Note: the PDK is modified. The flow below ran on IHP SG13G2 with a modified .lib file, in which the cells' delays, pin capacitances and power were randomly rescaled. The results are therefore not those of the original IHP SG13G2. The other PDK files (.lef, .gds, wire RC) are unchanged.

$ cat config.mk
export PLATFORM = ihp-sg13g2
export DESIGN_NAME = cd_hms_fmt_flat
export DESIGN_NICKNAME = d
export VERILOG_FILES = /design/src/rtl/cd_hms_fmt_if.sv /design/src/rtl/cd_hms_fmt.sv /design/src/flat_wrapper.sv
export SDC_FILE = /design/constraint.sdc
export NUM_CORES = 1
export LEC_CHECK = 0
export BUFFER_PORTS_ARGS = -buffer_cell sg13g2_buf_4
export CORE_UTILIZATION = 50
export DETAILED_ROUTE_END_ITERATION = 16
export LIB_FILES = /design/modified/sg13g2_stdcell_typ_1p20V_25C.lib
export PLACE_DENSITY = 0.68
export SLEW_MARGIN = 20
export SYNTH_ARGS = -nofsm -noshare
export SYNTH_HDL_FRONTEND = slang
export SYNTH_SLANG_ARGS = --single-unit
$ cat constraint.sdc
create_clock -name clk -period 5.2 [get_ports clk]
set_clock_uncertainty 0.2 [all_clocks]
set_input_delay 1.04 -clock clk [delete_from_list [all_inputs] [get_ports clk]]
set_output_delay 1.04 -clock clk [all_outputs]
set_load 0.01 [all_outputs]
$ cat src/rtl/cd_hms_fmt_if.sv
// Display-side bundle for the countdown HH:MM:SS formatter.
// Carries the seconds/run/ack inputs and the BCD digit, status and alarm outputs.
interface cd_hms_fmt_if;
    logic [16:0] seconds;
    logic        running;
    logic        ack;
    logic [3:0]  h_tens;
    logic [3:0]  h_ones;
    logic [3:0]  m_tens;
    logic [3:0]  m_ones;
    logic [3:0]  s_tens;
    logic [3:0]  s_ones;
    logic        update;
    logic        busy;
    logic        alarm;

    modport master (
        output seconds, running, ack,
        input  h_tens, h_ones, m_tens, m_ones, s_tens, s_ones,
        input  update, busy, alarm
    );

    modport slave (
        input  seconds, running, ack,
        output h_tens, h_ones, m_tens, m_ones, s_tens, s_ones,
        output update, busy, alarm
    );
endinterface

$ cat src/rtl/cd_hms_fmt.sv
// Countdown seconds to HH:MM:SS BCD converter with expiry alarm.
// Iterative subtraction keeps the datapath to one 17-bit subtractor.
module cd_hms_fmt #(
    parameter logic [31:0] ALARM_CYCLES = 32'd500_000_000
) (
    input  logic         clk,
    input  logic         rst,
    cd_hms_fmt_if.slave  bus
);

    typedef enum logic [2:0] {
        IDLE,
        HOURS,
        MINS,
        SPLIT,
        DONE
    } state_t;

    state_t      state;
    logic [16:0] work;
    logic [16:0] shadow;
    logic [5:0]  hrs;
    logic [5:0]  mins;
    logic [3:0]  ht;
    logic [3:0]  ho;
    logic [3:0]  mt;
    logic [3:0]  mo;
    logic [3:0]  st;
    logic [3:0]  so;
    logic        prev_zero;
    logic [31:0] cnt;
    logic        expire;

    // Returns {tens, ones} for a value 0..59 using a compare chain.
    function automatic logic [7:0] split(input logic [5:0] v);
        logic [3:0] t;
        logic [5:0] b;
        if (v >= 6'd50) begin
            t = 4'd5;
            b = 6'd50;
        end else if (v >= 6'd40) begin
            t = 4'd4;
            b = 6'd40;
        end else if (v >= 6'd30) begin
            t = 4'd3;
            b = 6'd30;
        end else if (v >= 6'd20) begin
            t = 4'd2;
            b = 6'd20;
        end else if (v >= 6'd10) begin
            t = 4'd1;
            b = 6'd10;
        end else begin
            t = 4'd0;
            b = 6'd0;
        end
        return {t, 4'(v - b)};
    endfunction

    assign expire = (shadow == 17'd0) && !prev_zero && bus.running;

    always_ff @(posedge clk or negedge rst) begin
        if (!rst) begin
            state      <= IDLE;
            work       <= '0;
            shadow     <= '0;
            hrs        <= '0;
            mins       <= '0;
            ht         <= '0;
            ho         <= '0;
            mt         <= '0;
            mo         <= '0;
            st         <= '0;
            so         <= '0;
            prev_zero  <= 1'b1;
            cnt        <= '0;
            bus.h_tens <= '0;
            bus.h_ones <= '0;
            bus.m_tens <= '0;
            bus.m_ones <= '0;
            bus.s_tens <= '0;
            bus.s_ones <= '0;
            bus.update <= 1'b0;
            bus.busy   <= 1'b0;
            bus.alarm  <= 1'b0;
        end else begin
            bus.update <= 1'b0;

            // Hold/timeout/ack; an expiry in DONE below overrides this.
            if (bus.ack) begin
                bus.alarm <= 1'b0;
                cnt       <= '0;
            end else if (bus.alarm) begin
                cnt <= cnt - 32'd1;
                if (cnt <= 32'd1) begin
                    bus.alarm <= 1'b0;
                end
            end

            unique case (state)
                IDLE: begin
                    if (bus.seconds != shadow) begin
                        work     <= bus.seconds;
                        shadow   <= bus.seconds;
                        hrs      <= '0;
                        mins     <= '0;
                        bus.busy <= 1'b1;
                        state    <= HOURS;
                    end
                end
                HOURS: begin
                    if (work >= 17'd3600) begin
                        work <= work - 17'd3600;
                        hrs  <= hrs + 6'd1;
                    end else begin
                        state <= MINS;
                    end
                end
                MINS: begin
                    if (work >= 17'd60) begin
                        work <= work - 17'd60;
                        mins <= mins + 6'd1;
                    end else begin
                        state <= SPLIT;
                    end
                end
                SPLIT: begin
                    {ht, ho} <= split(hrs);
                    {mt, mo} <= split(mins);
                    {st, so} <= split(work[5:0]);
                    state    <= DONE;
                end
                DONE: begin
                    bus.h_tens <= ht;
                    bus.h_ones <= ho;
                    bus.m_tens <= mt;
                    bus.m_ones <= mo;
                    bus.s_tens <= st;
                    bus.s_ones <= so;
                    bus.update <= 1'b1;
                    bus.busy   <= 1'b0;
                    prev_zero  <= (shadow == 17'd0);
                    if (expire) begin
                        bus.alarm <= 1'b1;
                        cnt       <= ALARM_CYCLES;
                    end
                    state <= IDLE;
                end
                default: begin
                    bus.busy <= 1'b0;
                    state    <= IDLE;
                end
            endcase
        end
    end

endmodule

$ cat src/flat_wrapper.sv
// flat-port wrapper written by rule: the top's interface ports become plain ports
module cd_hms_fmt_flat 
#(
    parameter logic [31:0] ALARM_CYCLES = 32'd500_000_000
)
  (clk, rst, bus_seconds, bus_running, bus_ack, bus_h_tens, bus_h_ones, bus_m_tens, bus_m_ones, bus_s_tens, bus_s_ones, bus_update, bus_busy, bus_alarm);
  cd_hms_fmt_if bus_i ();
  input  logic clk;
  input  logic rst;
  input wire logic [$bits(bus_i.seconds)-1:0] bus_seconds;
  input wire logic [$bits(bus_i.running)-1:0] bus_running;
  input wire logic [$bits(bus_i.ack)-1:0] bus_ack;
  output wire logic [$bits(bus_i.h_tens)-1:0] bus_h_tens;
  output wire logic [$bits(bus_i.h_ones)-1:0] bus_h_ones;
  output wire logic [$bits(bus_i.m_tens)-1:0] bus_m_tens;
  output wire logic [$bits(bus_i.m_ones)-1:0] bus_m_ones;
  output wire logic [$bits(bus_i.s_tens)-1:0] bus_s_tens;
  output wire logic [$bits(bus_i.s_ones)-1:0] bus_s_ones;
  output wire logic [$bits(bus_i.update)-1:0] bus_update;
  output wire logic [$bits(bus_i.busy)-1:0] bus_busy;
  output wire logic [$bits(bus_i.alarm)-1:0] bus_alarm;
  assign bus_i.seconds = bus_seconds;
  assign bus_i.running = bus_running;
  assign bus_i.ack = bus_ack;
  assign bus_h_tens = bus_i.h_tens;
  assign bus_h_ones = bus_i.h_ones;
  assign bus_m_tens = bus_i.m_tens;
  assign bus_m_ones = bus_i.m_ones;
  assign bus_s_tens = bus_i.s_tens;
  assign bus_s_ones = bus_i.s_ones;
  assign bus_update = bus_i.update;
  assign bus_busy = bus_i.busy;
  assign bus_alarm = bus_i.alarm;
  cd_hms_fmt #(.ALARM_CYCLES(ALARM_CYCLES)) u_core (.clk(clk), .rst(rst), .bus(bus_i));
endmodule
$ cat ihp-sg13g2_excerpts/config.mk
# Excerpt of ihp-sg13g2/config.mk
# A value set with ?= is a default, which the design's own settings replace.
export DONT_USE_CELLS += \
sg13g2_lgcp_1 \
sg13g2_sighold \
sg13g2_slgcp_1 \
sg13g2_dfrbp_2
export MIN_ROUTING_LAYER    ?= Metal2
export MAX_ROUTING_LAYER    ?= Metal5
$ cat ihp-sg13g2_excerpts/tech.lef
# Excerpt of ihp-sg13g2/lef/sg13g2_tech.lef
LAYER Metal2
  TYPE ROUTING ;
  DIRECTION VERTICAL ;
  PITCH 0.48 ;
  WIDTH 0.20 ;
END Metal2
LAYER Metal3
  TYPE ROUTING ;
  DIRECTION HORIZONTAL ;
  PITCH 0.42 ;
  WIDTH 0.20 ;
END Metal3
LAYER Metal4
  TYPE ROUTING ;
  DIRECTION VERTICAL ;
  PITCH 0.48 ;
  WIDTH 0.20 ;
END Metal4
LAYER Metal5
  TYPE ROUTING ;
  DIRECTION HORIZONTAL ;
  PITCH 0.42 ;
  WIDTH 0.20 ;
END Metal5
# Excerpt of ihp-sg13g2/lef/sg13g2_stdcell.lef
SITE CoreSite
  CLASS CORE ;
  SIZE 0.48 BY 3.78 ;
END CoreSite
$ cat ihp-sg13g2_excerpts/setRC.tcl
# Excerpt of ihp-sg13g2/setRC.tcl
# kohm/um and pF/um, for estimates until the routed wires are extracted.
set_layer_rc -layer Metal2 -resistance 2.53519E-03 -capacitance 1.69121E-04
set_layer_rc -layer Metal3 -resistance 1.54329E-03 -capacitance 1.82832E-04
set_layer_rc -layer Metal4 -resistance 6.31424E-04 -capacitance 1.66454E-04
set_layer_rc -layer Metal5 -resistance 6.84051E-04 -capacitance 8.57431E-05
set_wire_rc -signal -resistance 2.07259E-03 -capacitance 1.73072E-04
set_wire_rc -clock -resistance 2.48603E-03 -capacitance 1.44812E-04
$ cat ihp-sg13g2_excerpts/modified/cells.lib
/* modified .lib: these are not the original PDK's values */
/* Excerpt of the modified library that the flow read. It holds, for a selection of cell families,
   the type with the most instances after synthesis of the first run. Some cells of the worst setup
   path after layout of the first run are included. Some of that path's arcs have their delay table,
   with only the index points near the path's slews and loads. The other tables are samples, cut to
   their first index points. Everything else is left out. */
/* /design/modified/sg13g2_stdcell_typ_1p20V_25C.lib (modified) */
library (sg13g2_stdcell_typ_1p20V_25C) {
  delay_model : table_lookup;
  capacitive_load_unit (1,pf);
  leakage_power_unit : "1pW";
  time_unit : "1ns";
  voltage_unit : "1V";
  nom_voltage : 1.2;
  power_lut_template (POWER_7x7ds1) {
    variable_1 : input_transition_time;
    variable_2 : total_output_net_capacitance;
  }
  lu_table_template (TIMING_DELAY_7x7ds1) {
    variable_1 : input_net_transition;
    variable_2 : total_output_net_capacitance;
  }
  power_lut_template (passive_POWER_7x1ds1) {
    variable_1 : input_transition_time;
  }
  cell (sg13g2_a21oi_1) {
    area : 9.072;
    cell_leakage_power : 72.1205;
    pin (Y) {
      direction : "output";
      function : "!((A1*A2)+B1)";
      max_capacitance : 0.3;
      timing () {
        related_pin : "A1";
        timing_sense : negative_unate;
        timing_type : combinational;
        cell_fall (TIMING_DELAY_7x7ds1) {
          index_1 ("0.174, 0.3294");
          index_2 ("0.001, 0.0234");
          values ( \
            "0.072099, 0.176986", \
            "0.0930638, 0.225554" \
          );
        }
      }
    }
    pin (A1) {
      direction : "input";
      capacitance : 0.00379754;
    }
    pin (A2) {
      direction : "input";
      capacitance : 0.00384236;
    }
    pin (B1) {
      direction : "input";
      capacitance : 0.00362665;
    }
  }
  cell (sg13g2_and2_1) {
    area : 9.072;
    cell_leakage_power : 159.628;
    pin (X) {
      direction : "output";
      function : "(A*B)";
      max_capacitance : 0.3;
      timing () {
        related_pin : "A";
        timing_sense : positive_unate;
        timing_type : combinational;
        cell_rise (TIMING_DELAY_7x7ds1) {
          index_1 ("0.0186, 0.0966, 0.174");
          index_2 ("0.001, 0.0234");
          values ( \
            "0.0669605, 0.136433", \
            "0.0994721, 0.169927", \
            "0.120807, 0.192097" \
          );
        }
      }
    }
    pin (A) {
      direction : "input";
      capacitance : 0.00343246;
    }
    pin (B) {
      direction : "input";
      capacitance : 0.00342376;
    }
  }
  cell (sg13g2_buf_1) {
    area : 7.2576;
    cell_leakage_power : 123.555;
    pin (X) {
      direction : "output";
      function : "A";
      max_capacitance : 0.3;
    }
    pin (A) {
      direction : "input";
      capacitance : 0.00296504;
    }
  }
  cell (sg13g2_buf_4) {
    area : 14.5152;
    pin (X) {
      direction : "output";
      function : "A";
      max_capacitance : 1.2;
      timing () {
        related_pin : "A";
        timing_sense : positive_unate;
        timing_type : combinational;
        cell_rise (TIMING_DELAY_7x7ds1) {
          index_1 ("0.0186, 0.0966");
          index_2 ("0.001, 0.0936");
          values ( \
            "0.0736972, 0.152331", \
            "0.117064, 0.196928" \
          );
        }
      }
    }
    pin (A) {
      direction : "input";
      capacitance : 0.00484982;
    }
  }
  cell (sg13g2_dfrbpq_1) {
    area : 48.9888;
    cell_leakage_power : 316.52;
    pin (Q) {
      direction : "output";
      function : "IQ";
      max_capacitance : 0.3;
      timing () {
        related_pin : "CLK";
        timing_sense : non_unate;
        timing_type : rising_edge;
        cell_rise (TIMING_DELAY_7x7ds1) {
          index_1 ("0.0186, 0.0966");
          index_2 ("0.001, 0.0234, 0.039");
          values ( \
            "0.143807, 0.203832, 0.243682", \
            "0.178372, 0.238926, 0.278883" \
          );
        }
      }
    }
    pin (CLK) {
      direction : "input";
      capacitance : 0.00371137;
      internal_power () {
        rise_power (passive_POWER_7x1ds1) {
          index_1 ("0.0186, 0.0966, 0.174");
          values ( \
            "0.0133666, 0.0128992, 0.0129311" \
          );
        }
      }
    }
    pin (D) {
      direction : "input";
      capacitance : 0.00190229;
    }
    pin (RESET_B) {
      direction : "input";
      capacitance : 0.00681612;
    }
    ff (IQ,IQN) {
      clear : "RESET_B'";
      clocked_on : "CLK";
      next_state : "D";
    }
  }
  cell (sg13g2_inv_1) {
    area : 5.4432;
    cell_leakage_power : 42.2121;
    pin (Y) {
      direction : "output";
      function : "!(A)";
      max_capacitance : 0.3;
      timing () {
        related_pin : "A";
        timing_sense : negative_unate;
        timing_type : combinational;
        cell_rise (TIMING_DELAY_7x7ds1) {
          index_1 ("0.0186, 0.0966");
          index_2 ("0.001, 0.0234");
          values ( \
            "0.013984, 0.0577299", \
            "0.0270867, 0.0866177" \
          );
        }
      }
    }
    pin (A) {
      direction : "input";
      capacitance : 0.0029248;
    }
  }
  cell (sg13g2_mux2_1) {
    area : 18.144;
    cell_leakage_power : 226.632;
    pin (X) {
      direction : "output";
      function : "(!S*A0)+(S*A1)";
      max_capacitance : 0.3;
      timing () {
        related_pin : "A0";
        timing_sense : positive_unate;
        timing_type : combinational;
        cell_rise (TIMING_DELAY_7x7ds1) {
          index_1 ("0.0186, 0.0966");
          index_2 ("0.001, 0.0234");
          values ( \
            "0.0629876, 0.119291", \
            "0.0913016, 0.14787" \
          );
        }
      }
      internal_power () {
        related_pin : "S";
        rise_power (POWER_7x7ds1) {
          index_1 ("0.0186, 0.0966, 0.174");
          index_2 ("0.001, 0.0234");
          values ( \
            "0.0159751, 0.016645", \
            "0.0158144, 0.0164502", \
            "0.0157594, 0.0162707" \
          );
        }
      }
    }
    pin (A0) {
      direction : "input";
      capacitance : 0.00394838;
    }
    pin (A1) {
      direction : "input";
      capacitance : 0.00409615;
    }
    pin (S) {
      direction : "input";
      capacitance : 0.00717144;
    }
  }
  cell (sg13g2_nand2_1) {
    area : 7.2576;
    cell_leakage_power : 55.247;
    pin (Y) {
      direction : "output";
      function : "!(A*B)";
      max_capacitance : 0.3;
    }
    pin (A) {
      direction : "input";
      capacitance : 0.00363627;
    }
    pin (B) {
      direction : "input";
      capacitance : 0.00375243;
    }
  }
  cell (sg13g2_nand4_1) {
    area : 10.8864;
    pin (Y) {
      direction : "output";
      function : "!(A*B*C*D)";
      max_capacitance : 0.3;
      timing () {
        related_pin : "A";
        timing_sense : negative_unate;
        timing_type : combinational;
        cell_fall (TIMING_DELAY_7x7ds1) {
          index_1 ("0.0966, 0.174");
          index_2 ("0.001, 0.0234, 0.039");
          values ( \
            "0.0591315, 0.191346, 0.27865", \
            "0.0722091, 0.214949, 0.302803" \
          );
        }
      }
    }
    pin (A) {
      direction : "input";
      capacitance : 0.0036175;
    }
    pin (B) {
      direction : "input";
      capacitance : 0.00379303;
    }
    pin (C) {
      direction : "input";
      capacitance : 0.00381663;
    }
    pin (D) {
      direction : "input";
      capacitance : 0.00377917;
    }
  }
  cell (sg13g2_nor2_1) {
    area : 7.2576;
    cell_leakage_power : 85.4112;
    pin (Y) {
      direction : "output";
      function : "!(A+B)";
      max_capacitance : 0.3;
    }
    pin (A) {
      direction : "input";
      capacitance : 0.00413532;
    }
    pin (B) {
      direction : "input";
      capacitance : 0.00396992;
    }
  }
  cell (sg13g2_nor4_1) {
    area : 10.8864;
    pin (Y) {
      direction : "output";
      function : "!(A+B+C+D)";
      max_capacitance : 0.3;
      timing () {
        related_pin : "A";
        timing_sense : negative_unate;
        timing_type : combinational;
        cell_rise (TIMING_DELAY_7x7ds1) {
          index_1 ("0.0186, 0.0966");
          index_2 ("0.001, 0.0234");
          values ( \
            "0.0764742, 0.252517", \
            "0.0931663, 0.269724" \
          );
        }
      }
    }
    pin (A) {
      direction : "input";
      capacitance : 0.00406198;
    }
    pin (B) {
      direction : "input";
      capacitance : 0.00408408;
    }
    pin (C) {
      direction : "input";
      capacitance : 0.00404237;
    }
    pin (D) {
      direction : "input";
      capacitance : 0.00385232;
    }
  }
  cell (sg13g2_o21ai_1) {
    area : 9.072;
    cell_leakage_power : 108.91;
    pin (Y) {
      direction : "output";
      function : "!((A1+A2)*B1)";
      max_capacitance : 0.3;
      timing () {
        related_pin : "A1";
        timing_sense : negative_unate;
        timing_type : combinational;
        cell_fall (TIMING_DELAY_7x7ds1) {
          index_1 ("0.174, 0.3294");
          index_2 ("0.001, 0.0234");
          values ( \
            "0.105167, 0.241369", \
            "0.13042, 0.297822" \
          );
        }
      }
      internal_power () {
        related_pin : "B1";
        rise_power (POWER_7x7ds1) {
          index_1 ("0.0186, 0.0966, 0.174");
          index_2 ("0.001, 0.0234, 0.039");
          values ( \
            "0.0024166, 0.00314943, 0.00313855", \
            "0.00219775, 0.00281263, 0.00286824", \
            "0.00240933, 0.00260621, 0.00280078" \
          );
        }
      }
    }
    pin (A1) {
      direction : "input";
      capacitance : 0.00404586;
    }
    pin (A2) {
      direction : "input";
      capacitance : 0.00400872;
    }
    pin (B1) {
      direction : "input";
      capacitance : 0.00385156;
    }
  }
  cell (sg13g2_or2_1) {
    area : 9.072;
    cell_leakage_power : 76.9797;
    pin (X) {
      direction : "output";
      function : "(A+B)";
      max_capacitance : 0.3;
      timing () {
        related_pin : "A";
        timing_sense : positive_unate;
        timing_type : combinational;
        cell_rise (TIMING_DELAY_7x7ds1) {
          index_1 ("0.0186, 0.0966, 0.174");
          index_2 ("0.001, 0.0234");
          values ( \
            "0.038893, 0.0844153", \
            "0.064536, 0.110419", \
            "0.0810729, 0.127556" \
          );
        }
      }
    }
    pin (A) {
      direction : "input";
      capacitance : 0.00288844;
    }
    pin (B) {
      direction : "input";
      capacitance : 0.00268763;
    }
  }
  cell (sg13g2_tielo) {
    area : 7.2576;
    cell_leakage_power : 57.848;
    pin (L_LO) {
      direction : "output";
      function : "0";
    }
  }
  cell (sg13g2_xnor2_1) {
    area : 14.5152;
    cell_leakage_power : 140.232;
    pin (Y) {
      direction : "output";
      function : "!(A^B)";
      max_capacitance : 0.3;
      timing () {
        related_pin : "B";
        timing_sense : non_unate;
        timing_type : combinational;
        cell_rise (TIMING_DELAY_7x7ds1) {
          index_1 ("0.0186, 0.0966, 0.174");
          index_2 ("0.001, 0.0234");
          values ( \
            "0.0461972, 0.176606", \
            "0.0739303, 0.211899", \
            "0.0913234, 0.245487" \
          );
        }
      }
    }
    pin (A) {
      direction : "input";
      capacitance : 0.00736454;
    }
    pin (B) {
      direction : "input";
      capacitance : 0.00666569;
    }
  }
}
(results with the modified .lib)
== Yosys cells after proc, flatten, opt, wreduce, memory -nomap -nowiden ==
Cells that the tools add are included.

* Flip-flop bits (word level): 133
* Latch bits: 0
* RAM bits: 0
* Memory bits (read-only): 0
* Bits of input ports: 21
* Output and inout bits: 27
* Logic and storage cells: 132
* Memories kept: 0

* Add/subtract/negate cells: 8
* Multipliers: 0
* Divide/modulo/power cells: 0
* $lt $le $gt $ge: 18
* Eq/ne operators: 10
* Shifts and indexed selects: 0
* Mux-type cells: 58
* Bitwise operators: 1
* Reductions and logical operators: 15

{| class="wikitable"
|+ Operator list
! operator !! number
|-
| 32-bit two-way mux || 4
|-
| 4-bit two-way mux || 30
|-
| 17-bit two-way mux || 3
|-
| 17-bit case mux with 3 select lines || 1
|-
| 6-bit by 5-bit greater-or-equal comparator with 1-bit output (second input constant) || 6
|-
| 6-bit greater-or-equal comparator (second input constant) || 6
|-
| 32-bit by 1-bit <= comparator with 1-bit output (second input constant) || 1
|-
| 32-bit by 1-bit subtractor with 32-bit output (second input constant) || 1
|-
| 6-bit case mux with 2 select lines || 2
|-
| 6-bit by 4-bit greater-or-equal comparator with 1-bit output (second input constant) || 3
|-
| 6-bit two-way mux || 3
|-
| 17-bit by 12-bit greater-or-equal comparator with 1-bit output (second input constant) || 1
|-
| 17-bit by 6-bit greater-or-equal comparator with 1-bit output (second input constant) || 1
|-
| 17-bit zero test || 1
|-
| 17-bit != test || 1
|-
| 17-bit by 12-bit subtractor with 17-bit output (second input constant) || 1
|-
| 17-bit by 6-bit subtractor with 17-bit output (second input constant) || 1
|-
| 6-bit by 1-bit adder with 6-bit output (second input constant) || 2
|-
| 3-bit case mux with 4 select lines || 1
|-
| 4-bit subtractor || 3
|-
| 1-bit two-way mux || 10
|-
| 3-bit two-way mux || 3
|-
| 3-bit AND reduction || 3
|-
| 3-bit by 2-bit == test with 1-bit output (second input constant) || 2
|-
| 14 further kinds || 20
|}

== Longest topological paths before layout ==
Gate-level depths: netlist of the first run.

* Word-level depth: 8
* Depth in mapped cells: 12
* Gate-level depth less buffers: 7

== Worst setup path before layout of the first run ==
No wires, ideal clock.

* Kind: input port to flip-flop
* Start: input port bus_seconds[16]
* End: register u_core.shadow[0]
* Setup time: 0.111 ns
* Data arrival time: 2.056 ns
* Data required time: 4.889 ns
* Path slack: 2.834 ns
* Cell stages on the path: 7
* Buffers on the path: 2
* Cell sequence: xnor2_1 > nand4_1 > nor4_1 > a21o_1 > buf_1 > buf_1 > mux2_1

* Word-level cells in the longest chain between the ends: 2

{| class="wikitable"
|+ Ends and longest elaborated chain
! what !! RTL line !! text
|-
| from (decl) || flat_wrapper.sv:10 || <nowiki>input wire logic [$bits(bus_i.seconds)-1:0] bus_seconds;</nowiki>
|-
| 17-bit != test || cd_hms_fmt.sv:102 || <nowiki>if (bus.seconds != shadow) begin</nowiki>
|-
| 2-bit AND reduction (no source line) || - ||
|-
| to (signal assigned) || cd_hms_fmt.sv:104 || <nowiki>shadow <= bus.seconds;</nowiki>
|-
| to (decl) || cd_hms_fmt.sv:21 || <nowiki>logic [16:0] shadow;</nowiki>
|}

No other way between the ends.
A chain may end at the register's enable or synchronous reset.

== Worst setup path in the final report of the first run ==
* Start: input port bus_seconds[3]
* End: register u_core.work[11]

* Word-level cells in the longest chain between the ends: 3

{| class="wikitable"
|+ Ends and longest elaborated chain
! what !! RTL line !! text
|-
| 17-bit != test || cd_hms_fmt.sv:102 ||
|-
| 2-bit by 1-bit != test with 1-bit output (no source line) || - ||
|-
| 4-bit AND reduction (no source line) || - ||
|-
| to (signal assigned) || cd_hms_fmt.sv:103 || <nowiki>work <= bus.seconds;</nowiki>
|-
| to (signal assigned) || cd_hms_fmt.sv:113 || <nowiki>work <= work - 17'd3600;</nowiki>
|-
| to (signal assigned) || cd_hms_fmt.sv:121 || <nowiki>work <= work - 17'd60;</nowiki>
|-
| to (decl) || cd_hms_fmt.sv:20 || <nowiki>logic [16:0] work;</nowiki>
|}

No other way between the ends.

== Use of the excerpt's cells after synthesis of the first run ==
{| class="wikitable"
|+ Cells by type
! cell type !! number !! area (sq um)
|-
| dfrbpq_1 || 127 || 6221.6
|-
| o21ai_1 || 98 || 889.1
|-
| nor2_1 || 65 || 471.7
|-
| nand2_1 || 61 || 442.7
|-
| buf_1 || 48 || 348.4
|-
| a21oi_1 || 47 || 426.4
|-
| mux2_1 || 43 || 780.2
|-
| xnor2_1 || 36 || 522.5
|-
| inv_1 || 25 || 136.1
|-
| and2_1 || 13 || 117.9
|-
| nor4_1 || 10 || 108.9
|-
| or2_1 || 10 || 90.7
|-
| nand4_1 || 6 || 65.3
|-
| buf_4 || 4 || 58.1
|-
| tielo || 1 || 7.3
|-
| other types (19) || 155 || 1737.8
|-
| total || 749 || 12424.6
|}

== Cell delays on the worst setup path of the routed design of the first run ==
Loads are pin plus wire capacitance. Wire resistance can move a delay away from a plain table lookup.

* Kind: input port to flip-flop
* Input arrival: 1.0400 ns

{| class="wikitable"
|+ Arc by arc
! cell type !! arc !! transitions !! wire delay to the input (ns) !! input slew (ns) !! output load (pF) !! arc delay (ns) !! output arrival (ns)
|-
| buf_4 || A->X || rise->rise || 0.0001 || 0.0001 || 0.0200 || 0.0794 || 1.1194
|-
| xnor2_1 || B->Y || rise->rise || 0.0003 || 0.0367 || 0.0116 || 0.1152 || 1.2349
|-
| nand4_1 || A->Y || rise->fall || 0.0002 || 0.1214 || 0.0074 || 0.1018 || 1.3370
|-
| nor4_1 || A->Y || fall->rise || 0.0001 || 0.0888 || 0.0152 || 0.2031 || 1.5402
|-
| a21oi_1 || A1->Y || rise->fall || 0.0001 || 0.1998 || 0.0142 || 0.1398 || 1.6802
|-
| o21ai_1 || A2->Y || fall->rise || 0.0002 || 0.1047 || 0.0405 || 0.4370 || 2.1173
|-
| buf_1 || A->X || rise->rise || 0.0003 || 0.4897 || 0.0451 || 0.2978 || 2.4154
|-
| buf_1 || A->X || rise->rise || 0.0007 || 0.1977 || 0.0451 || 0.2452 || 2.6613
|-
| o21ai_1 || A1->Y || rise->fall || 0.0003 || 0.1964 || 0.0054 || 0.1367 || 2.7983
|-
| o21ai_1 || B1->Y || fall->rise || 0.0001 || 0.0815 || 0.0052 || 0.0737 || 2.8720
|}

* Data arrival time: 2.8721 ns
* Data required time: 5.2984 ns
* Path slack: 2.4263 ns

(results with the modified .lib)
==> results of run 1 <==
## cell usage in the layout (no fill, tap or decap), types with 33 or more instances in the layout
master / Yosys / final
nor3_1: 39 / 39
buf_8: 3 / 33
xnor2_1: 36 / 36
mux2_1: 43 / 43
buf_4: 4 / 44
nor2_1: 65 / 65
a21oi_1: 47 / 47
nand2_1: 61 / 61
dfrbpq_1: 127 / 127
buf_1: 48 / 65
o21ai_1: 98 / 98
## area by class of cell
cell class	instances	area [um2]
flip-flops and latches	127	6220
repair buffers	109	1110
multi-input cells	534	5520
tie cells	3	21.8
fillers	1225	9800
clock buffers	50	1510
inverters	25	136
## metal layers
| metal | share of wire [%] | vias up | GRT usage (%) |
|---|---|---|---|
| Metal2 | 54 | 2619 | 22.5 |
| Metal1 | - | 2892 | - |
| Metal3 | 41 | 211 | 12.1 |
| Metal4 | 5.5 | 2 | 0.252 |
| Metal5 | 0.0090 | - | 0 |
## power by group
group | internal, mW | total, mW | switching (mW)
clock | 1.32 | 1.76 | 0.441
combinational | 0.662 | 1.27 | 0.611
sequential | 2.07 | 2.26 | 0.194
total | 4.05 | 5.29 | 1.25
## final timing paths
check	start	slack, ns	to	cells after the start
worst min-delay path	u_core.prev_zero	0.05	u_core.prev_zero	2
worst max-delay path	bus_seconds[3]	2.43	u_core.work[11]	10
worst min register to register	u_core.prev_zero	0.05	u_core.prev_zero	2
max in group asynchronous	rst	3.23	u_core.shadow[5]	4
worst max register to register	u_core.work[6]	2.60	u_core.work[11]	9
min in group asynchronous	rst	0.62	u_core.bus.busy	1
## flip-flops by register name, summed over array words and instances, names as in the netlist, 6 cells and up
signal / flops
u_core.cnt: 32
u_core.work: 17
u_core.shadow: 17
u_core.mins: 6
u_core.hrs: 6
## per-stage QoR
step / hold slack (ns) / setup slack [ns] / power (mW)
floorplan: 0.0370 / 2.83 / 3.26
CTS: 0.0568 / 2.48 / 5.31
finish: 0.0527 / 2.43 / 5.29
global route: 0.0662 / 2.31 / 5.49
global placement: 0.0466 / 2.15 / 3.51
detailed placement: 0.0491 / 2.03 / 3.54
## cell families (layout without fill, tap and decap cells)
group | after synthesis | after routing
AO/OA/AOI/OAI | 181 | 181
XOR/XNOR | 48 | 48
buffers and inverters | 87 | 184
flip-flops | 127 | 127
multiplexers | 43 | 43
other | 1 | 3
AND/OR/NAND/NOR | 262 | 262
## worst max-delay path, stage by stage
cell,delay [ns]
buf_4,0.08
xnor2_1,0.12
nand4_1,0.10
nor4_1,0.20
a21oi_1,0.14
o21ai_1,0.44
buf_1,0.30
buf_1,0.25
o21ai_1,0.14
o21ai_1,0.07
==> metrics.cfg, run 1 <==
[routing]
wire_per_inst_um = 26.3
vias = 5724
ant_nets = 0
routed_wirelength_mm = 22.3
avgViaCountPerCell = 6.75
routedLengthmetal2_mm = 12.0
metal3WireLength_mm = 9.08
first_iter_violations = 396
dr.pass1.iters = 5
drc = 0
wl_metal4_mm = 1.23

[floorplanning]
tap-cell-count = 0
die-area_um2 = 37100
io_pins = 48
die_y_um = 193
rows = 41
core-area_um2 = 24300
initial_core_util_pct = 51.1
dieWidth_um = 193

[timing]
finalCriticalPeriod_ns = 2.77
fin_crit_sh_pct = 53.3
final-max-slew-violation-count = 0
setup_viol_count_final = 0
hold_viol_final = 0
max_slew_margin_pct = 80.5
tightestPinTransition_ns = 0.490
setup-tns-final_ns = 0
timing.fmax_mhz = 361
rsz0062_at_grt = no
drv_fanout = 1

[outcome]
violations = max-fanout violations
status = finished with violations

[grt]
antenna_found_initial = 0
grt_pass1_wl_mm = 36.4
grt-ovfl-total = 0
grt_max_degree = 17
grt_pass1_vias = 5627
track_usage_pct = 8.41

[yosys]
synth_area_um2 = 12400
syn_inst = 749
synth_compound_area_share_pct = 14.4
yosysWarnings = 1
synth_top_area_cell = dfrbpq_1
yosysSeqAreaShare_pct = 50.1
syn_area_per_cell_um2 = 16.6
yosys-mux-area-fraction_pct = 6.28
synth-seq-cells = 127
synthFlopType = dfrbpq_1
synth_commonest_cells = 127 x dfrbpq_1, 98 x o21ai_1, 65 x nor2_1
ys_top_cells_by_area = dfrbpq_1 50%, o21ai_1 7.2%, mux2_1 6.3%, xnor2_1 4.2%, nor2_1 3.8%
yosysMostFrequentCell = dfrbpq_1
synth_comb_area_leader = simple AND/OR/NAND/NOR gates
synth.distinct_cells = 34
synth_xor_area_share_pct = 5.61
synthSimpleGateAreaFrac_pct = 18.1
yosysTopAreaCellShare_pct = 50.1

[placed_design]
dp.cells = 798
place_congestion = 0.493
post-dp-hpwl_mm = 16.7
placed_cell_area_um2 = 13000
io_buffer_count = 44

[job]
maxCapViolCount = 0

[finish]
num_antenna_cells = 0
fin_util_pct = 59.7
finalInstanceArea_um2 = 14500
nets = 870
fin_cells = 848
layout-drive-gt1-share_pct = 11.6
area_delta_synth_final_pct = 16.9

[clock_tree]
postCtsSetupBuffers = 0
cts_root_buf = buf_8
clock-sinks = 127
cts_buffer_depth = 3
htreeDepth = 5
cts_hold_buffers = 0
tritoncts = built
ctsResizeCount = 0
clkSlewWorstSetupHoldPaths_ns = 0.03
clk_latency_ns = 0.43
cts_buffers = 49

[worst_setup_path]
crit_required_ns = 5.30
path_class = in -> reg
endpoint_kind = flop
worstPathArrival_ns = 2.87
cp_max_fo = 8
crit_path_start_kind = input port

[pwr]
p_leak_nw = 693
p_per_area_nw_per_um2 = 364
ir_drop_mv = 5.04

[min_path]
hp-class = reg -> reg

Note: power is estimated with default switching activity, not from simulation.
==> run 2, diff against run 1 <==
ABC_AREA = 1   (was default)
PLACE_DENSITY = 0.7   (was 0.68)
clock period = 2.4 ns   (was 5.2 ns; I/O delays follow)
(results with the modified .lib)
==> run 2 against run 1 <==
Against the previous run: register-to-register slack got worse by 1.9 ns; synthesized cell count grew 17%; largest power group unchanged; the run still ends with max-fanout violations unresolved; setup slack worse by 1.8 ns; via count increased by 2.2%; global-route usage decreased by 0.16 points; sequential cell count did not move; combinational power grew 130%; final cell count is 18% higher; die area up 1.8%; non-clock buffer count shrank 9.
==> metrics.cfg, run 2 <==
[finish]
layout.area.seq_um2 = 6220  ; unchanged
area_delta_synth_final_pct = 18.0
final_common_cell = nand2_1
fillers = 1316  ; +7.4%
largest_register = u_core.cnt
multi_input_area_um2 = 5530  ; +0.16%
nets = 1023  ; +18%
num_antenna_cells = 0  ; unchanged
reg_top3 = u_core.cnt x32, u_core.shadow x17, u_core.work x17
final_cell_mix = 163 x nand2_1, 127 x dfrbpq_1, 108 x inv_1
largest_reg_flops = 32  ; unchanged
layout-drive-gt1-share_pct = 14.0  ; +2.4 points
fin_cells = 1001  ; +18%

[grt]
grt-ovfl-total = 0  ; unchanged
grt_max_degree = 17  ; unchanged
grt_pass1_vias = 6133  ; +9.0%
antenna_found_initial = 0  ; unchanged
track_usage_pct = 8.26  ; -0.16 points
grt_pass1_wl_mm = 36.7  ; +0.77%

[clock_tree]
htreeDepth = 5  ; unchanged
cts_buffer_depth = 3  ; unchanged
tritoncts = built
ctsResizeCount = 0  ; unchanged
clk_latency_ns = 0.43  ; about the same
cts_root_buf = buf_8
clkSlewWorstSetupHoldPaths_ns = 0.03  ; about the same
cts_buffers = 49  ; unchanged
clock-sinks = 127  ; unchanged

[yosys]
synth-seq-cells = 127  ; unchanged
ys_top_cells_by_area = dfrbpq_1 49%, nand2_1 9.3%, nor2_1 5.9%, a21oi_1 5.9%, inv_1 4.6%
synth_top_area_cell = dfrbpq_1
synth_area_um2 = 12700  ; +2.1%
yosysWarnings = 1  ; unchanged
syn_area_per_cell_um2 = 14.5  ; -13%
synth.distinct_cells = 30  ; -12%
synth_commonest_cells = 163 x nand2_1, 127 x dfrbpq_1, 108 x inv_1
yosysSeqAreaShare_pct = 49.0  ; -1.1 points
syn_inst = 876  ; +17%
yosysTopAreaCellShare_pct = 49.0  ; -1.1 points
yosysMostFrequentCell = nand2_1
synthFlopType = dfrbpq_1

[pwr]
p_int_mw = 8.77  ; +120%
ir_drop_mv = 7.93  ; +57%
pwr-share-comb_pct = 25.1  ; +1.1 points
total_power_mw = 11.7  ; +120%
p_per_area_nw_per_um2 = 782  ; +110%
pwr-share-clk_pct = 32.6  ; -0.6 points
p_sw_share_pct = 25.1  ; +1.6 points
p_leak_nw = 666  ; -3.9%
pwr-share-seq_pct = 42.3  ; -0.5 points
p_sw_mw = 2.94  ; +140%

[worst_setup_path]
crit_required_ns = 2.52  ; -2.78 ns
ff2ff_setup_slack_ns = 0.68  ; -1.92 ns
r2r-start = u_core.work[5]
endpoint_kind = flop
worstPathArrival_ns = 1.89  ; -0.98 ns
r2r_end = u_core.mins[5]
rr_worst_depth = 12  ; +3
cp_max_fo = 6  ; -2
crit_path_start_kind = input port
path_class = in -> reg

[placed_design]
place_congestion = 0.475  ; -3.8%
dp.cells = 947  ; +19%
io_buffer_count = 44  ; unchanged
post-dp-hpwl_mm = 16.5  ; -1.2%

[routing]
avgViaCountPerCell = 5.85  ; -13%
ant_nets = 0  ; unchanged
first_iter_violations = 284  ; -28%
drc = 0  ; unchanged
wire_per_inst_um = 22.1  ; -16%
dr.pass1.iters = 4  ; -1
routed_wirelength_mm = 22.1  ; -0.71%
vias = 5851  ; +2.2%

[timing]
setup_viol_count_final = 0  ; unchanged
setup-tns-final_ns = 0  ; unchanged
hold_viol_final = 0  ; unchanged
tightestPinTransition_ns = 0.416  ; -0.0740 ns
timing.fmax_mhz = 567
rsz0062_at_grt = no
final-max-slew-violation-count = 0  ; unchanged
finalCriticalPeriod_ns = 1.76
max_slew_margin_pct = 83.4  ; +3.0 points
fin_crit_sh_pct = 73.5
drv_fanout = 1  ; unchanged

[floorplanning]
die-area_um2 = 37800  ; +1.8%
rows = 41  ; unchanged
io_pins = 48  ; unchanged
die_y_um = 194  ; +0.87%
dieWidth_um = 194  ; +0.87%
core-area_um2 = 24600  ; +1.2%
tap-cell-count = 0  ; unchanged
initial_core_util_pct = 51.5  ; +0.47 points

[min_path]
hp-class = in -> reg
min_from = bus_seconds[15]
min_to = u_core.shadow[15]
whs_path_depth = 3  ; +1

[outcome]
violations = max-fanout violations
status = finished with violations

[job]
maxCapViolCount = 0  ; unchanged

==> run 2: changes by cell type after synthesis, moves of 36 or more <==
cell     delta
nand2_1   +102
nand3_1    +42
a21oi_1    +36
nor2_1     +39
o21ai_1    -72
inv_1      +83
==> run 2: cell families after synthesis <==
logic type	after synthesis	share of synthesized area, %
AO/OA/AOI/OAI	118	8.60
XOR/XNOR	25	2.86
buffers and inverters	136	7.36
flip-flops	127	49.0
multiplexers	17	2.43
other	1	0.0572
AND/OR/NAND/NOR	452	29.7
==> run 2: worst max-delay path: stages <==
cell and delay [ns]:
dlygate4sd3_1 0.37, buf_4 0.11, xor2_1 0.11, nor2_1 0.04
nor2b_1 0.05, nand2_1 0.04, nor2_1 0.02, nor2_1 0.12
buf_1 0.19, buf_1 0.21, mux2_1 0.16
==> run 2: per-stage QoR <==
step	util, %	hold WS (ns)	worst slack [ns]	area (um2)
global placement	54.4	0.0468	0.589	13400
global route	60.8	0.000454	0.514	15000
floorplan	-	0.0367	0.903	12700
CTS	60.6	0.00369	0.663	14900
finish	60.8	0.0119	0.636	15000
detailed placement	54.4	0.0465	0.570	13400
==> run 2: final cells by class <==
| class | instances | share of cell area (%) |
|---|---|---|
| Multi-Input combinational cell | 612 | 36.9 |
| Inverter | 109 | 3.97 |
| Tie cell | 3 | 0.145 |
| Sequential cell | 127 | 41.5 |
| Timing Repair Buffer | 100 | 7.33 |
| Clock buffer | 50 | 10.1 |
==> run 2: power groups by stage <==
stage          Clock [mW]  Sequential (mW)  Combinational [mW]
2_1_floorplan           0             4.92                2.30
3_3_place_gp            0             4.98                2.90
3_5_place_dp            0             4.98                2.93
4_1_cts              3.84             4.96                2.95
5_1_grt              3.95             5.02                3.25
6_report             3.81             4.96                2.94
==> run 2: how the worst max path moves through the flow <==
stage                         to       startpoint  slack [ns]  cells after the start
6_report        u_core.shadow[9]   bus_seconds[6]        0.64                     11
4_1_cts           u_core.mins[5]   u_core.work[3]        0.66                     12
3_3_place_gp   u_core.shadow[10]   bus_seconds[9]        0.59                     10
2_1_floorplan     u_core.mins[4]  bus_seconds[13]        0.90                     11
5_1_grt           u_core.mins[5]   u_core.work[5]        0.51                     12
3_5_place_dp   u_core.shadow[10]   bus_seconds[9]        0.57                     10
==> run 2: per-layer routing <==
metal	track usage (%)	wire length [um]
Metal2	20.0	11400
Metal3	13.6	10200
Metal4	0.0118	613
Metal5	0	0
==> run 2: timing repair <==
action                                  in CTS  in global routing
setup buffers                                0                  0
hold buffers                                 0                  4
hold endpoints to repair                     0                  4
endpoints found under the setup margin       0                  0
==> run 3, diff against run 2 <==
PLACE_DENSITY = 0.68   (was 0.7)
clock period = 1.7 ns   (was 2.4 ns; I/O delays follow)
(results with the modified .lib)
==> run 3 against run 2 <==
Against the previous run: the flow still finishes with violations (max-fanout violations); wire length increased by 3.5%; sequential share of layout area fell by 1.2 points; clock power rose by 42%; utilization rose by 1.9 points; worst hold slack improved by 0.042 ns; critical path type unchanged; largest cell class unchanged.
==> metrics.cfg, run 3 (synthesized netlist as in run 2, its figures left out) <==
[outcome]
status = finished with violations
violations = max-fanout violations

[finish]
num_antenna_cells = 0  ; unchanged
largest_register = u_core.cnt
fillers = 1267  ; -3.7%
largest_reg_flops = 32  ; unchanged
nets = 1054  ; +3.0%
final_cell_mix = 163 x nand2_1, 127 x dfrbpq_1, 108 x inv_1
layout.area.seq_um2 = 6220  ; unchanged
final_common_cell = nand2_1
area_delta_synth_final_pct = 21.6
multi_input_area_um2 = 5530  ; unchanged
finalInstanceArea_um2 = 15400  ; +3.1%
layout-drive-gt1-share_pct = 14.4  ; +0.45 points
reg_top3 = u_core.cnt x32, u_core.shadow x17, u_core.work x17

[clock_tree]
htreeDepth = 5  ; unchanged
tritoncts = built
ctsResizeCount = 0  ; unchanged
clk_latency_ns = 0.43  ; about the same
cts_buffers = 49  ; unchanged
clock-sinks = 127  ; unchanged
cts_root_buf = buf_8
cts_buffer_depth = 3  ; unchanged
clkSlewWorstSetupHoldPaths_ns = 0.03  ; about the same

[pwr]
p_per_area_nw_per_um2 = 1090  ; +39%
total_power_mw = 16.8  ; +43%
p_leak_nw = 654  ; -1.9%
ir_drop_mv = 49.4  ; +520%

[worst_setup_path]
cp_slowest_cell = dlygate4sd3_1
worstPathArrival_ns = 1.69  ; -0.20 ns
path_delay_family = simple AND/OR/NAND/NOR gates
path_cells = dlygate4sd3_1 > buf_4 > nor2b_1 > nor3_1 > nand3b_1 > nor2b_1 > nand2_1 > nor3_1 > nor2_1 > nand2_1 > nor2_2 > buf_2 > nand2_1 > nand2_2
endpoint_kind = flop
cp_max_fo = 8  ; +2
r2r-start = u_core.work[5]
slowest_delay_ns = 0.39  ; +0.02 ns
crit_top_cell = nand2_1
rr_worst_depth = 11  ; -1
r2r_end = u_core.work[9]
crit_required_ns = 1.83  ; -0.69 ns
ff2ff_setup_slack_ns = 0.16  ; -0.52 ns
path_buf_inv = 3  ; -1
path_class = in -> reg
crit_path_start_kind = input port

[floorplanning]
die_y_um = 194  ; unchanged
tap-cell-count = 0  ; unchanged
io_pins = 48  ; unchanged
core-area_um2 = 24600  ; unchanged
rows = 41  ; unchanged
initial_core_util_pct = 51.5  ; unchanged
die-area_um2 = 37800  ; unchanged
dieWidth_um = 194  ; unchanged

[timing]
postLayoutSetupSlackWorst_ns = 0.134  ; -0.501 ns
rsz0062_at_grt = no
timing.fmax_mhz = 639
setup-tns-final_ns = 0  ; unchanged
hold-worst-slack_ns = 0.0540  ; +0.0421 ns
fin_crit_sh_pct = 92.1
hold_viol_final = 0  ; unchanged
setup_viol_count_final = 0  ; unchanged
max_slew_margin_pct = 85.6  ; +2.2 points
drv_fanout = 1  ; unchanged
final-max-slew-violation-count = 0  ; unchanged
finalCriticalPeriod_ns = 1.57
tightestPinTransition_ns = 0.361  ; -0.0548 ns

[routing]
first_iter_violations = 217  ; -24%
ant_nets = 0  ; unchanged
wl_metal4_um = 439  ; -28%
wire_per_inst_um = 22.2  ; +0.36%
vias = 6013  ; +2.8%
drc = 0  ; unchanged
avgViaCountPerCell = 5.83  ; -0.32%
dr.pass1.iters = 4  ; unchanged
metal3WireLength_mm = 10.7  ; +5.7%
routed_wirelength_mm = 22.9  ; +3.5%
routedLengthmetal2_mm = 11.7  ; +3.2%

[placed_design]
placed_cell_area_um2 = 13600  ; +1.3%
dp_slack_ns = 0.123  ; -0.447 ns
io_buffer_count = 44  ; unchanged
post-dp-hpwl_mm = 16.9  ; +2.5%
place_congestion = 0.488  ; +2.9%

[grt]
track_usage_pct = 8.50  ; +0.24 points
grt-ovfl-total = 0  ; unchanged
grt_pass1_vias = 6314  ; +3.0%
grt_pass1_wl_mm = 37.6  ; +2.6%
grt_max_degree = 17  ; unchanged
antenna_found_initial = 0  ; unchanged

[job]
maxCapViolCount = 0  ; unchanged

[min_path]
whs_path_depth = 2  ; -1
hp-class = reg -> reg
min_to = u_core.ht[0]
min_from = u_core.ht[0]

==> run 3: changes by cell type in the layout (fill, tap and decap cells not counted), sizes merged <==
cell	delta
buf	+15
dlygate4sd3	+16
==> run 3: through the flow <==
stage               instances  util [%]
global placement          958      55.1
finish                   1032      62.7
floorplan                 878         -
global route             1032      62.7
detailed placement        958      55.1
CTS                      1028      62.6
==> run 3: timing repair <==
item / CTS / global route
setup buffers: 0 / 4
endpoints found under the hold margin: 39 / 0
hold buffers: 20 / 0
endpoints found under the setup margin: 0 / 14
==> run 3: area by class of cell <==
type	count	area share [%]
Sequential cell	127	40.3
Clock buffer	50	9.80
Multi-Input combinational cell	612	35.8
Tie cell	3	0.141
Timing Repair Buffer	131	10.1
Inverter	109	3.86
==> run 3: how the worst max path moves through the flow <==
stage | startpoint | endpoint | slack [ns] | cells past startpoint
finish | bus_seconds[7] | u_core.work[9] | 0.13 | 14
global route | u_core.work[5] | u_core.work[9] | 0.03 | 11
CTS | u_core.work[5] | u_core.work[9] | 0.07 | 11
detailed placement | bus_seconds[11] | u_core.work[5] | 0.12 | 13
global placement | bus_seconds[7] | u_core.work[9] | 0.13 | 13
floorplan | u_core.work[5] | u_core.work[4] | 0.28 | 13
==> run 3: worst register-to-register path, delay by kind of cell, from the launching register on <==
family                 cells  stage delay, ns
AND/OR/NAND/NOR           10            0.86
buffers and inverters      1            0.14
flip-flops                 1            0.22
==> run 3: where the power goes <==
part | total, mW | internal, mW | switching [mW]
combinational | 4.42 | 2.08 | 2.35
clock | 5.40 | 4.02 | 1.37
sequential | 6.97 | 6.48 | 0.496
==> run 3: per-layer routing <==
metal | up-vias | share of wire, % | track usage, %
Metal1 | 3228 | - | -
Metal2 | 2705 | 51 | 20.3
Metal3 | 80 | 47 | 14.2
Metal4 | 0 | 1.9 | 0
Metal5 | - | 0 | 0
